[src/rtl/video_write_scheduler_if.sv]
// video_write_scheduler_if: TPU, fill-engine and video-memory write port bundle
interface video_write_scheduler_if;
  logic        hold;
  logic        tpu_req;
  logic [15:0] tpu_address;
  logic [23:0] tpu_value;
  logic [23:0] tpu_mask;
  logic        tpu_ack;
  logic        fill_start;
  logic [15:0] fill_base;
  logic [15:0] fill_count;
  logic [23:0] fill_value;
  logic [23:0] fill_mask;
  logic        fill_busy;
  logic        fill_done;
  logic        video_write;
  logic [15:0] video_address;
  logic [23:0] video_value;
  logic [23:0] video_mask;
  modport master (
    output hold, tpu_req, tpu_address, tpu_value, tpu_mask,
    output fill_start, fill_base, fill_count, fill_value, fill_mask,
    input  tpu_ack, fill_busy, fill_done,
    input  video_write, video_address, video_value, video_mask
  );
  modport slave (
    input  hold, tpu_req, tpu_address, tpu_value, tpu_mask,
    input  fill_start, fill_base, fill_count, fill_value, fill_mask,
    output tpu_ack, fill_busy, fill_done,
    output video_write, video_address, video_value, video_mask
  );
endinterface

[src/rtl/video_write_scheduler.sv]
// video_write_scheduler: round-robin TPU/linear-fill sharing of the video write port; fill engine built only with VIDEO_SCHED_FILL_EN
module video_write_scheduler (
  input logic                   clk,
  input logic                   reset,
  video_write_scheduler_if.slave bus
);
  logic        tpu_t, grant_t, grant_f;
  logic [15:0] fill_a;
  logic [23:0] fill_v, fill_m;
  logic        write_q, write_d, ack_q;
  logic [15:0] addr_q, addr_d;
  logic [23:0] value_q, value_d, mask_q, mask_d;
  // The ack cycle masks the request so one request yields exactly one write
  assign tpu_t = bus.tpu_req & ~ack_q;
`ifdef VIDEO_SCHED_FILL_EN
  typedef enum logic [1:0] {IDLE, RUN, DONE} fill_state_t;
  fill_state_t state_q, state_d;
  logic [15:0] faddr_q, faddr_d, rem_q, rem_d;
  logic [23:0] fval_q, fval_d, fmask_q, fmask_d;
  logic        last_q, last_d, fill_f;
  assign fill_f  = (state_q == RUN) && (rem_q != 16'd0);
  assign grant_t = ~bus.hold & tpu_t & (~fill_f | last_q);
  assign grant_f = ~bus.hold & fill_f & ~grant_t;
  // Fill engine state and round-robin pointer (last_q=1: fill granted last)
  always_ff @(posedge clk) begin
    if (reset) begin
      state_q <= IDLE;
      faddr_q <= '0;
      rem_q   <= '0;
      fval_q  <= '0;
      fmask_q <= '0;
      last_q  <= 1'b1;
    end else begin
      state_q <= state_d;
      faddr_q <= faddr_d;
      rem_q   <= rem_d;
      fval_q  <= fval_d;
      fmask_q <= fmask_d;
      last_q  <= last_d;
    end
  end
  // Fill next state: latch payload on an idle start, step per fill grant, finish after the last write cycle
  always_comb begin
    state_d = state_q;
    faddr_d = faddr_q;
    rem_d   = rem_q;
    fval_d  = fval_q;
    fmask_d = fmask_q;
    last_d  = grant_t ? 1'b0 : (grant_f ? 1'b1 : last_q);
    case (state_q)
      IDLE: if (bus.fill_start) begin
        state_d = (bus.fill_count == 16'd0) ? DONE : RUN;
        faddr_d = bus.fill_base;
        rem_d   = bus.fill_count;
        fval_d  = bus.fill_value;
        fmask_d = bus.fill_mask;
      end
      RUN: begin
        faddr_d = grant_f ? faddr_q + 16'd1 : faddr_q;
        rem_d   = grant_f ? rem_q - 16'd1 : rem_q;
        state_d = (rem_q == 16'd0) ? DONE : RUN;
      end
      default: state_d = IDLE;
    endcase
  end
  assign bus.fill_busy = (state_q == RUN);
  assign bus.fill_done = (state_q == DONE);
  assign fill_a = faddr_q;
  assign fill_v = fval_q;
  assign fill_m = fmask_q;
`else
  assign grant_t       = ~bus.hold & tpu_t;
  assign grant_f       = 1'b0;
  assign bus.fill_busy = 1'b0;
  assign bus.fill_done = 1'b0;
  assign fill_a        = '0;
  assign fill_v        = '0;
  assign fill_m        = '0;
`endif
  // Write port next value: granted payload, otherwise hold the last one
  always_comb begin
    write_d = grant_t | grant_f;
    addr_d  = grant_t ? bus.tpu_address : (grant_f ? fill_a : addr_q);
    value_d = grant_t ? bus.tpu_value : (grant_f ? fill_v : value_q);
    mask_d  = grant_t ? bus.tpu_mask : (grant_f ? fill_m : mask_q);
  end
  // Registered write port and ack
  always_ff @(posedge clk) begin
    if (reset) begin
      write_q <= 1'b0;
      ack_q   <= 1'b0;
      addr_q  <= '0;
      value_q <= '0;
      mask_q  <= '0;
    end else begin
      write_q <= write_d;
      ack_q   <= grant_t;
      addr_q  <= addr_d;
      value_q <= value_d;
      mask_q  <= mask_d;
    end
  end
  assign bus.video_write   = write_q;
  assign bus.tpu_ack       = ack_q;
  assign bus.video_address = addr_q;
  assign bus.video_value   = value_q;
  assign bus.video_mask    = mask_q;
endmodule

[src/flat_wrapper.sv]
// flat-port wrapper written by rule: the top's interface ports become plain ports
module video_write_scheduler_flat 
  (clk, reset, bus_hold, bus_tpu_req, bus_tpu_address, bus_tpu_value, bus_tpu_mask, bus_fill_start, bus_fill_base, bus_fill_count, bus_fill_value, bus_fill_mask, bus_tpu_ack, bus_fill_busy, bus_fill_done, bus_video_write, bus_video_address, bus_video_value, bus_video_mask);
  video_write_scheduler_if bus_i ();
  input logic clk;
  input logic reset;
  input wire logic [$bits(bus_i.hold)-1:0] bus_hold;
  input wire logic [$bits(bus_i.tpu_req)-1:0] bus_tpu_req;
  input wire logic [$bits(bus_i.tpu_address)-1:0] bus_tpu_address;
  input wire logic [$bits(bus_i.tpu_value)-1:0] bus_tpu_value;
  input wire logic [$bits(bus_i.tpu_mask)-1:0] bus_tpu_mask;
  input wire logic [$bits(bus_i.fill_start)-1:0] bus_fill_start;
  input wire logic [$bits(bus_i.fill_base)-1:0] bus_fill_base;
  input wire logic [$bits(bus_i.fill_count)-1:0] bus_fill_count;
  input wire logic [$bits(bus_i.fill_value)-1:0] bus_fill_value;
  input wire logic [$bits(bus_i.fill_mask)-1:0] bus_fill_mask;
  output wire logic [$bits(bus_i.tpu_ack)-1:0] bus_tpu_ack;
  output wire logic [$bits(bus_i.fill_busy)-1:0] bus_fill_busy;
  output wire logic [$bits(bus_i.fill_done)-1:0] bus_fill_done;
  output wire logic [$bits(bus_i.video_write)-1:0] bus_video_write;
  output wire logic [$bits(bus_i.video_address)-1:0] bus_video_address;
  output wire logic [$bits(bus_i.video_value)-1:0] bus_video_value;
  output wire logic [$bits(bus_i.video_mask)-1:0] bus_video_mask;
  assign bus_i.hold = bus_hold;
  assign bus_i.tpu_req = bus_tpu_req;
  assign bus_i.tpu_address = bus_tpu_address;
  assign bus_i.tpu_value = bus_tpu_value;
  assign bus_i.tpu_mask = bus_tpu_mask;
  assign bus_i.fill_start = bus_fill_start;
  assign bus_i.fill_base = bus_fill_base;
  assign bus_i.fill_count = bus_fill_count;
  assign bus_i.fill_value = bus_fill_value;
  assign bus_i.fill_mask = bus_fill_mask;
  assign bus_tpu_ack = bus_i.tpu_ack;
  assign bus_fill_busy = bus_i.fill_busy;
  assign bus_fill_done = bus_i.fill_done;
  assign bus_video_write = bus_i.video_write;
  assign bus_video_address = bus_i.video_address;
  assign bus_video_value = bus_i.video_value;
  assign bus_video_mask = bus_i.video_mask;
  video_write_scheduler u_core (.clk(clk), .reset(reset), .bus(bus_i));
endmodule
[config.mk]
export PLATFORM = asap7
export DESIGN_NAME = video_write_scheduler_flat
export DESIGN_NICKNAME = d
export VERILOG_FILES = /design/src/rtl/video_write_scheduler_if.sv /design/src/rtl/video_write_scheduler.sv /design/src/flat_wrapper.sv
export SDC_FILE = /design/constraint.sdc
export NUM_CORES = 1
export LEC_CHECK = 0
export BUFFER_PORTS_ARGS = -buffer_cell BUFx2_ASAP7_75t_R
export CAP_MARGIN = 20
export CELL_PAD_IN_SITES_DETAIL_PLACEMENT = 0
export CELL_PAD_IN_SITES_GLOBAL_PLACEMENT = 1
export CORE_MARGIN = 0.5
export CORE_UTILIZATION = 29
export CORNER = TC
export DETAILED_ROUTE_END_ITERATION = 6
export HOLD_SLACK_MARGIN = 12.0
export PLACE_DENSITY_LB_ADDON = 0.08
export RECOVER_POWER = 50
export SETUP_SLACK_MARGIN = 2.0
export SLEW_MARGIN = 20
export SYNTH_ARGS = -nofsm -noshare
export SYNTH_HDL_FRONTEND = slang
export SYNTH_SLANG_ARGS = --single-unit
[constraint.sdc]
# times in ps, capacitances in fF
create_clock -name clk -period 170 [get_ports clk]
set_input_delay 17 -clock clk [delete_from_list [all_inputs] [get_ports clk]]
set_output_delay 17 -clock clk [all_outputs]
set_load 2 [all_outputs]
; ---- Word level (Yosys, flattened, before mapping)
; Cells that the tools add are included.
[word_totals]
ff_bits = 65
input_bits = 149
out_inout_bits = 68
word_cells = 11
[op_classes]
mux = 3
bitwise_logic = 4
[ops]
columns = cell, count
row1 = 2-to-1 mux 24 bit, 2
row2 = 2-to-1 mux 16 bit, 1
row3 = bitwise AND 1 bit, 2
row4 = NOT 1 bit, 2

; ---- Logic depth before layout (Yosys ltp)
; Gate-level depths: netlist (run 1).
[depth]
word_depth = 4
mapped_depth = 5
depth_no_buf = 3

; ---- Least setup slack after synthesis (run 1)
; OpenSTA, ideal clock, no wires.
[synth_timing]
kind = reg2reg
startpoint = register u_core.ack_q (netlist: u_core.bus.tpu_ack)
endpoint = register u_core.addr_q[10] (netlist: u_core.bus.video_address[10])
arrival_time_ps = 171.2
t_required_ps = 152.9
path_slack_ps = -18.3
path_stages_with_launch = 5
path_buffers = 2
synth_period_minus_slack_ps = 188.3
path_cell_list = DFFHQNx1 -> BUFx3 -> BUFx2 -> AND5x1 -> AO21x2
[synth_between]
elab_chain_cells = 3
[synth_rtl]
columns = item, line
row1 = start: declaration, video_write_scheduler.sv:10  ; logic write_q, write_d, ack_q;
row2 = start signal: assignment, video_write_scheduler.sv:97  ; ack_q <= grant_t;
row3 = NOT 1 bit, video_write_scheduler.sv:14  ; assign tpu_t = bus.tpu_req & ~ack_q;
row4 = bitwise AND 1 bit, video_write_scheduler.sv:14
row5 = bitwise AND 1 bit, video_write_scheduler.sv:72  ; assign grant_t = ~bus.hold & tpu_t;
row6 = end signal: assignment, video_write_scheduler.sv:98  ; addr_q <= addr_d;
row7 = end: declaration, video_write_scheduler.sv:11  ; logic [15:0] addr_q, addr_d;
; Every way passes these cells.
; A chain may end at the register's enable or synchronous reset.

; ---- Final worst setup path (run 1)
[layout_timing]
startpoint = register u_core.ack_q (netlist: u_core.bus.tpu_ack)
endpoint = register u_core.value_q[20] (netlist: u_core.bus.video_value[20])
[layout_between]
elab_chain_cells = 3
[layout_rtl]
columns = item, line
row1 = NOT 1 bit, video_write_scheduler.sv:14
row2 = bitwise AND 1 bit, video_write_scheduler.sv:14
row3 = bitwise AND 1 bit, video_write_scheduler.sv:72
row4 = end signal: assignment, video_write_scheduler.sv:99  ; value_q <= value_d;
row5 = end: declaration, video_write_scheduler.sv:12  ; logic [23:0] value_q, value_d, mask_q, mask_d;
; Every way passes these cells.

==> results of run 1 <==
cell usage after synthesis:
cell	number	area [µm²]
AO21x2	51	5.21
AND5x1	64	7.46
INVx2	2	0.117
BUFx2	33	2.41
TIELOx1	1	0.0437
AO21x1	13	1.14
BUFx4f	1	0.117
INVx3	1	0.0729
INVx1	65	2.84
NOR2x1	65	5.69
BUFx6f	6	0.875
DFFHQNx1	65	19.0
OR3x1	1	0.0875
BUFx3	3	0.262
cells by family (layout without fill, tap and decap cells):
logic type             count (synthesis)  count (layout)  synth area share [%]
AOI/OAI and AO/OA                     64              64                  14.0
buffers and inverters                111             430                  14.8
DFF                                   65              65                  41.9
other                                  1               2                0.0966
and+or+nand+nor                      130             130                  29.2
layer usage:
metal | up-vias | global-route usage [%] | part of all wire [%] | wire, µm
M1 | 1889 | - | - | -
M2 | 2370 | 17.8 | 39 | 475
M3 | 278 | 16.8 | 49 | 602
M4 | 99 | 2.43 | 8.0 | 98
M5 | 0 | 3.11 | 3.8 | 47
M6 | 0 | 0 | 0 | 0
M7 | - | 0 | 0 | 0
repair_timing:
action,4_1_cts,5_1_grt
pin swaps,19,9
hold endpoints to repair,64,0
resized for setup,83,1
hold buffers,128,0
setup endpoints to repair,131,131
gates cloned,3,0
setup buffers,48,20
registers in the layout, indices dropped and copies added, names as in the netlist:
signal	count
u_core.bus.video_address	16
u_core.bus.tpu_ack	1
u_core.bus.video_value	24
u_core.bus.video_mask	24
per-stage QoR:
| stage | hold slack (ps) | utilization (%) | setup WS [ps] |
|---|---|---|---|
| 3_3_place_gp | 57.9 | 36.5 | -20.7 |
| 3_5_place_dp | 57.9 | 36.5 | -20.4 |
| 4_1_cts | 14.4 | 47.6 | -32.7 |
| 5_1_grt | 12.8 | 48.8 | -38.3 |
| 6_report | 15.5 | 48.8 | -39.1 |
| 2_1_floorplan | 40.5 | - | -12.2 |
area by class of cell:
type / instances / area [µm²] / area share, %
well taps: 92 / 2.68 / 3.57
clock buffers: 16 / 1.87 / 2.48
tie cells: 2 / 0.0875 / 0.116
flip-flops and latches: 65 / 19.0 / 25.2
multi-input cells: 194 / 19.7 / 26.1
repair buffers: 346 / 29.0 / 38.5
inverters: 68 / 3.03 / 4.03
worst max-delay path, cell delays in order (launching register included):
cell and delay [ps]:
DFFHQNx2 69, INVx3 13, OR3x2 52, BUFx12f 31, AO21x2 32
path summary, 6_finish.rpt:
path,from,to,slack (ps),cells after the start
max,u_core.bus.tpu_ack,u_core.bus.video_value[20],-39,4
min reg2reg,u_core.bus.video_mask[15],u_core.bus.video_mask[15],75,2
min,reset,u_core.bus.tpu_ack,15,3
max reg2reg,u_core.bus.tpu_ack,u_core.bus.video_value[20],-39,4
layout by cell type (no fill, tap or decap), drive strengths merged:
| master | instances |
|---|---|
| TIELO | 2 |
| AO21 | 64 |
| INV | 68 |
| OR3 | 1 |
| NOR2 | 65 |
| AND5 | 64 |
| DFFHQN | 65 |
| BUF | 362 |
power breakdown:
part           internal (W)  switching, W
sequential         0.000481     0.0000130
clock              0.000192      0.000162
combinational      0.000164      0.000114
total              0.000838      0.000290
==> flow_metrics.env, run 1 <==
export IMPL_drv_slew=0
export IMPL_detail_route_iter0_violations=61
export IMPL_timing_final_ws_setup_ps=-39.1
export IMPL_timing_fmax_ghz=4.78
export IMPL_netlist_instances=371
export IMPL_nNetsFinal=835
export IMPL_crit_fanout=28
export IMPL_place_hpwl_um=698
export IMPL_drtPass1Iterations=3
export IMPL_drv_cap=0
export IMPL_period_minus_slack_ps=209
export IMPL_cts_tree="built"
export IMPL_drc=0
export IMPL_grt_max_degree=66
export IMPL_drt_wl_total_mm=1.22
export IMPL_startpoint_type="register"
export IMPL_fin_skew_ps=2.32
export IMPL_ir_drop_uv=3820
export IMPL_slew_headroom_pct=69.2
export IMPL_cts_buffers=9
export IMPL_placed_cells=568
export IMPL_criticalPathCategory="register to register"
export IMPL_power_density_mw_per_mm2=15000
export IMPL_ys_types=14
export IMPL_clk_pin_slew_worst_paths_ps=20
export IMPL_grt_pass1_wl_mm=1.92
export IMPL_outcome="finished with violations"
export IMPL_setup_worst_path_end_class="register"
export IMPL_yosysSeqAreaShare_pct=41.9
export IMPL_layout_drive_gt1_share_pct=60.6
export IMPL_clk_path_buf_depth=2
export IMPL_cts_sinks=65
export IMPL_wl_per_cell_um=1.56
export IMPL_areaGrowthSynthToFinish_pct=66.2
export IMPL_grt_overflow_total=0
export IMPL_vias_per_cell=5.92
export IMPL_setup_viol=75
export IMPL_dieArea_um2=182
export IMPL_coreArea_um2=154
export IMPL_netlist_area_um2=45.3
export IMPL_required_ps=228
export IMPL_leakage_nw=80.3
export IMPL_fin_total_pwr_w=0.00113
export IMPL_die_h_um=13.5
export IMPL_tns_ps=-1940
export IMPL_final_cell_area_um2=75.2
export IMPL_hold_viol=0
export IMPL_rows=46
export IMPL_nFillCells=902
export IMPL_yosys_warnings=1
export IMPL_grt_use_total_pct=8.27
export IMPL_fin_cells=783
export IMPL_die_w_um=13.5
export IMPL_diodes=0
export IMPL_tightest_slew_ps=98.7
export IMPL_synth_avg_cell_area_um2=0.122
export IMPL_cts_htree_levels=3
export IMPL_min_period_over_period_pct=123
export IMPL_ant_nets=0
export IMPL_grt_pass1_vias=4541
export IMPL_ioPinCount=217
export IMPL_ys_seq_elements=65
export IMPL_clock_latency_ps=61
export IMPL_start_util_pct=29.3
export IMPL_failed_checks="setup timing"
export IMPL_port_buffers=133
export IMPL_clockRootBuffer="BUFx4"
export IMPL_vias=4636
export IMPL_hold_class="input pin to register"
export IMPL_gp_congestion=0.548
export IMPL_placed_area_um2=56.3
export IMPL_crit_arrival_ps=267
export IMPL_rsz0062_at_grt="true"
(Power assumes the default switching activity.)
==> inputs of run 2 (changes only) <==
==> constraint.sdc (replaced) <==
# times in ps, capacitances in fF
create_clock -name clk -period 175 [get_ports clk]
set_input_delay 17.5 -clock clk [delete_from_list [all_inputs] [get_ports clk]]
set_output_delay 17.5 -clock clk [all_outputs]
set_load 2 [all_outputs]
==> run 2 against run 1 <==
  * The flow still finishes with violations (setup timing)
  * Count of clock-buffer cells in the layout unchanged
  * Cell area down 0.62%
  * Critical path depth unchanged
  * Routed wire length grew 0.74%
  * Global-route usage is 0.11 points higher
  * First-iteration DRC count down 34%
  * Sequential share of layout area is 0.16 points higher
==> flow_metrics.env, run 2 (synthesized netlist as in run 1, its figures left out) <==
export IMPL_fin_hold_ws_ps=23.7
export IMPL_timing_final_ws_setup_ps=-20.2
export IMPL_cts_sinks=65
export IMPL_startpoint_type="register"
export IMPL_die_w_um=13.5
export IMPL_failed_checks="setup timing"
export IMPL_grt_pass1_vias=4657
export IMPL_p_clk_share_pct=31.5
export IMPL_rows=46
export IMPL_crit_fanout=33
export IMPL_p_comb_share_pct=24.5
export IMPL_criticalPathCategory="register to register"
export IMPL_clock_latency_ps=62
export IMPL_cts_tree="built"
export IMPL_vias=4640
export IMPL_worstReg2RegStart="u_core.bus.tpu_ack"
export IMPL_wl_per_cell_um=1.58
export IMPL_area_sequential_um2=19.0
export IMPL_dieArea_um2=182
export IMPL_clockRootBuffer="BUFx4"
export IMPL_wl_m2_um=478
export IMPL_rsz0062_at_grt="true"
export IMPL_final_cell_area_um2=74.8
export IMPL_required_ps=233
export IMPL_cp_buffers_inverters=2
export IMPL_cp_startpoint="u_core.bus.tpu_ack"
export IMPL_path_cells="INVx3 -> OR3x2 -> BUFx12f -> AO21x2"
export IMPL_hp_start="bus_tpu_mask[21]"
export IMPL_drv_cap=0
export IMPL_coreArea_um2=154
export IMPL_max_stage_delay_ps=64
export IMPL_power_density_mw_per_mm2=14600
export IMPL_layout_common_cells="BUFx2, BUFx3, INVx1, NOR2x1"
export IMPL_fin_util_pct=48.5
export IMPL_grt_max_degree=66
export IMPL_clk_path_buf_depth=2
export IMPL_ioPinCount=217
export IMPL_grt_use_total_pct=8.37
export IMPL_r2r_end="u_core.bus.video_value[8]"
export IMPL_timing_fmax_ghz=5.12
export IMPL_grt_pass1_wl_mm=1.96
export IMPL_crit_arrival_ps=253
export IMPL_nNetsFinal=832
export IMPL_cts_htree_levels=3
export IMPL_areaGrowthSynthToFinish_pct=65.2
export IMPL_fin_skew_ps=3.49
export IMPL_vias_per_cell=5.95
export IMPL_drt_wl_total_mm=1.23
export IMPL_seqPwrFrac_pct=44.0
export IMPL_setup_viol=66
export IMPL_reg2reg_depth=4
export IMPL_holdPathEnd="u_core.bus.video_mask[21]"
export IMPL_wl_m3_um=617
export IMPL_placed_area_um2=56.0
export IMPL_multi_input_area_um2=19.6
export IMPL_crit_family="flip-flops"
export IMPL_power_switching_share_pct=25.6
export IMPL_layout_drive_gt1_share_pct=60.3
export IMPL_hold_class="input pin to register"
export IMPL_die_h_um=13.5
export IMPL_tightest_slew_ps=103
export IMPL_gp_congestion=0.539
export IMPL_ir_drop_uv=4180
export IMPL_slew_headroom_pct=67.8
export IMPL_outcome="finished with violations"
export IMPL_min_period_over_period_pct=112
export IMPL_period_minus_slack_ps=195
export IMPL_cp_slowest_cell="DFFHQNx2"
export IMPL_port_buffers=133
export IMPL_highest_layer="M5"
export IMPL_ant_nets=0
export IMPL_start_util_pct=29.3
export IMPL_grt_overflow_total=0
export IMPL_cts_buffers=9
export IMPL_rrSetupSlack_ps=-20
export IMPL_drv_slew=0
export IMPL_layout_commonest_cell="BUFx2"
export IMPL_leakage_nw=79.4
export IMPL_fin_total_pwr_w=0.00109
export IMPL_wl_m4_um=84
export IMPL_drtPass1Iterations=3
export IMPL_detail_route_iter0_violations=40
export IMPL_nFillCells=913
export IMPL_clk_pin_slew_worst_paths_ps=22
export IMPL_drc=0
export IMPL_p_int_w=0.000811
export IMPL_switchingPower_w=0.000280
export IMPL_hold_viol=0
export IMPL_setup_worst_path_end_class="register"
export IMPL_diodes=0
export IMPL_tns_ps=-1034
export IMPL_holdPathStages=5
export IMPL_place_hpwl_um=690
[run 2: through the flow]
step / setup slack [ps] / std cells
finish: -20.2 / 780
global route: -25.4 / 780
detailed placement: -11.3 / 567
floorplan: -7.21 / 372
CTS: -20.8 / 757
global placement: -11.9 / 567
[run 2: metal layers]
layer | vias to the layer above | track usage (%)
M7 | - | 0
M6 | 0 | 0
M5 | 0 | 3.83
M4 | 99 | 2.39
M3 | 251 | 17.1
M2 | 2407 | 17.4
M1 | 1883 | -
[run 2: repair_timing]
item	4_1_cts	5_1_grt
pin swaps	0	3
hold endpoints to repair	64	1
setup endpoints to repair	130	131
resized for setup	42	40
cloned	0	2
setup buffers	46	19
hold buffers	128	2
[run 2: tightest hold or removal path: cells and delay by family]
family / cells / cell delay, ps
simple gates: 1 / 19
compound gates: 1 / 17
buf+inv: 3 / 48
[run 2: final cells by class]
cell class,instances,share of cell area (%)
inverter,68,4.06
clock buffer,16,2.50
timing repair buffer,343,38.2
tap,92,3.59
tie,2,0.117
sequential,65,25.4
multi-input combinational,194,26.2
[run 2: worst max-delay path by stage]
stage / endpoint / slack (ps) / cells after the start
2_1_floorplan: u_core.bus.video_address[0] / -7 / 5
3_3_place_gp: u_core.bus.video_mask[8] / -12 / 4
3_5_place_dp: u_core.bus.video_mask[3] / -11 / 4
4_1_cts: bus_tpu_ack / -21 / 3
5_1_grt: bus_tpu_ack / -25 / 3
6_report: u_core.bus.video_value[8] / -20 / 4
[run 2: power groups by stage]
stage	clock [W]	sequential (W)	combinational [W]
global placement	0	0.000501	0.000172
finish	0.000343	0.000480	0.000267
detailed placement	0	0.000501	0.000171
floorplan	0	0.000499	0.000116
global route	0.000363	0.000481	0.000280
CTS	0.000350	0.000480	0.000250
==> inputs of run 3 (changes only) <==
--- a/config.mk
+++ b/config.mk
@@ -14,10 +14,11 @@
 export CORNER = TC
 export DETAILED_ROUTE_END_ITERATION = 6
 export HOLD_SLACK_MARGIN = 12.0
-export PLACE_DENSITY_LB_ADDON = 0.08
+export PLACE_DENSITY = 0.79
 export RECOVER_POWER = 50
 export SETUP_SLACK_MARGIN = 2.0
 export SLEW_MARGIN = 20
 export SYNTH_ARGS = -nofsm -noshare
 export SYNTH_HDL_FRONTEND = slang
 export SYNTH_SLANG_ARGS = --single-unit
+export TNS_END_PERCENT = 30
==> run 3 against run 2 <==
  * Largest power group unchanged
  * Power is 1.1% lower
  * The run still ends with setup timing unresolved
  * Global-route usage fell by 0.13 points
  * Setup slack got worse by 4.0 ps
  * Sequential share of layout area increased by 2.0 points
  * Clock power rose by 5%
  * Die area unchanged
  * Core utilization fell by 3.5 points
  * Routed wire length is 2.5% lower
  * Maximum frequency fell by 2.0%
  * Cell count shrank 8.2%
  * Critical path depth unchanged
  * Hold slack worse by 6.5 ps
==> flow_metrics.env, run 3 (synthesized netlist as in run 1, its figures left out) <==
export IMPL_drt_wl_total_mm=1.20
export IMPL_crit_arrival_ps=258
export IMPL_endpoint="u_core.bus.video_address[9]"
export IMPL_cp_startpoint="u_core.bus.tpu_ack"
export IMPL_p_int_w=0.000805
export IMPL_hold_class="input pin to register"
export IMPL_setup_worst_path_end_class="register"
export IMPL_drtPass1Iterations=4
export IMPL_cts_sinks=65
export IMPL_failed_checks="setup timing"
export IMPL_required_ps=234
export IMPL_fin_util_pct=45.0
export IMPL_outcome="finished with violations"
export IMPL_grt_max_degree=66
export IMPL_hold_viol=0
export IMPL_leakage_nw=68.6
export IMPL_power_switching_share_pct=25.4
export IMPL_p_comb_share_pct=21.8
export IMPL_power_density_mw_per_mm2=15500
export IMPL_startpoint_type="register"
export IMPL_seqPwrFrac_pct=44.8
export IMPL_clk_path_buf_depth=2
export IMPL_grt_pass1_wl_mm=1.91
export IMPL_clk_pin_slew_worst_paths_ps=21
export IMPL_nFillCells=722
export IMPL_place_hpwl_um=701
export IMPL_areaGrowthSynthToFinish_pct=53.4
export IMPL_tns_ps=-1137
export IMPL_fin_skew_ps=3.45
export IMPL_clockRootBuffer="BUFx4"
export IMPL_vias=4406
export IMPL_switchingPower_w=0.000273
export IMPL_diodes=0
export IMPL_fin_cells=716
export IMPL_slew_headroom_pct=79.1
export IMPL_min_period_over_period_pct=114
export IMPL_port_buffers=133
export IMPL_grt_overflow_total=0
export IMPL_ir_drop_uv=3570
export IMPL_clock_latency_ps=62
export IMPL_worstReg2RegStart="u_core.bus.tpu_ack"
export IMPL_ioPinCount=217
export IMPL_detail_route_iter0_violations=79
export IMPL_drc=0
export IMPL_reg2reg_depth=4
export IMPL_rrSetupSlack_ps=-24
export IMPL_cts_htree_levels=3
export IMPL_dieArea_um2=182
export IMPL_drv_slew=0
export IMPL_vias_per_cell=6.15
export IMPL_crit_fanout=31
export IMPL_grt_use_total_pct=8.24
export IMPL_timing_fmax_ghz=5.02
export IMPL_layout_commonest_cell="BUFx2"
export IMPL_fin_hold_ws_ps=17.2
export IMPL_die_w_um=13.5
export IMPL_r2r_end="u_core.bus.video_address[9]"
export IMPL_tightest_slew_ps=66.9
export IMPL_start_util_pct=29.3
export IMPL_placed_cells=568
export IMPL_coreArea_um2=154
export IMPL_period_minus_slack_ps=199
export IMPL_nNetsFinal=768
export IMPL_holdPathStages=4
export IMPL_ant_nets=0
export IMPL_die_h_um=13.5
export IMPL_area_sequential_um2=19.0
export IMPL_wl_per_cell_um=1.68
export IMPL_p_clk_share_pct=33.3
export IMPL_cts_tree="built"
export IMPL_layout_common_cells="BUFx2, BUFx3, INVx1, NOR2x1"
export IMPL_setup_viol=67
export IMPL_drv_cap=0
export IMPL_gp_congestion=0.539
export IMPL_multi_input_area_um2=19.6
export IMPL_placed_area_um2=56.1
export IMPL_rsz0062_at_grt="true"
export IMPL_criticalPathCategory="register to register"
export IMPL_cts_buffers=9
export IMPL_timing_final_ws_setup_ps=-24.2
export IMPL_layout_drive_gt1_share_pct=56.3
export IMPL_final_cell_area_um2=69.4
export IMPL_grt_pass1_vias=4394
export IMPL_rows=46
run 3: changes by cell type in the layout (fill, tap and decap cells not counted):
cell	previous run	this run
BUFx2	197	198
BUFx24	0	1
BUFx3	131	68
BUFx4f	4	1
run 3: worst min path at each step:
stage                           startpoint                         to
after floorplan           bus_tpu_mask[19]  u_core.bus.video_mask[19]
after global placement    bus_tpu_mask[21]  u_core.bus.video_mask[21]
after detailed placement  bus_tpu_mask[21]  u_core.bus.video_mask[21]
after CTS                 bus_tpu_value[4]  u_core.bus.video_value[4]
after global routing              bus_hold         u_core.bus.tpu_ack
final                             bus_hold         u_core.bus.tpu_ack
run 3: timing repair:
| item | 4_1_cts | 5_1_grt |
|---|---|---|
| resized for setup | 82 | 4 |
| endpoints found under the hold margin | 65 | 6 |
| pin swaps | 10 | 14 |
| setup buffers | 1 | 0 |
| hold buffers | 118 | 11 |
| setup endpoints to repair | 128 | 131 |
| gates cloned | 2 | 0 |
run 3: layout make-up:
cell class | count | share of cell area [%]
multi-input combinational | 194 | 28.2
tap | 92 | 3.86
tie | 2 | 0.126
clock buffer | 16 | 2.81
timing repair buffer | 279 | 33.3
inverter | 68 | 4.37
sequential | 65 | 27.3
run 3: power by group through the flow:
stage	combinational [W]	clock (W)	sequential [W]
after detailed placement	0.000171	0	0.000501
after floorplan	0.000116	0	0.000499
final	0.000236	0.000360	0.000483
after global routing	0.000246	0.000380	0.000484
after global placement	0.000171	0	0.000501
after CTS	0.000230	0.000366	0.000483
run 3: worst max-delay path: stages (launching register included):
cell and delay (ps):
DFFHQNx2 64, INVx3 11, OR3x2 49, BUFx12f 31
AO21x2 31
run 3: metrics by stage:
stage | setup slack [ps] | total power (W)
floorplan | -7.21 | 0.000615
global placement | -17.8 | 0.000672
detailed placement | -18.5 | 0.000671
CTS | -23.3 | 0.00108
global route | -29.6 | 0.00111
finish | -24.2 | 0.00108
run 3: layer usage:
layer | vias to the layer above | routed length (µm) | GRT usage, % | part of all wire [%]
M5 | 0 | 60 | 3.57 | 5.0
M7 | - | 0 | 0 | 0
M6 | 0 | 0 | 0 | 0
M2 | 2232 | 454 | 17.5 | 38
M4 | 82 | 121 | 2.76 | 10
M1 | 1755 | - | - | -
M3 | 337 | 564 | 16.4 | 47
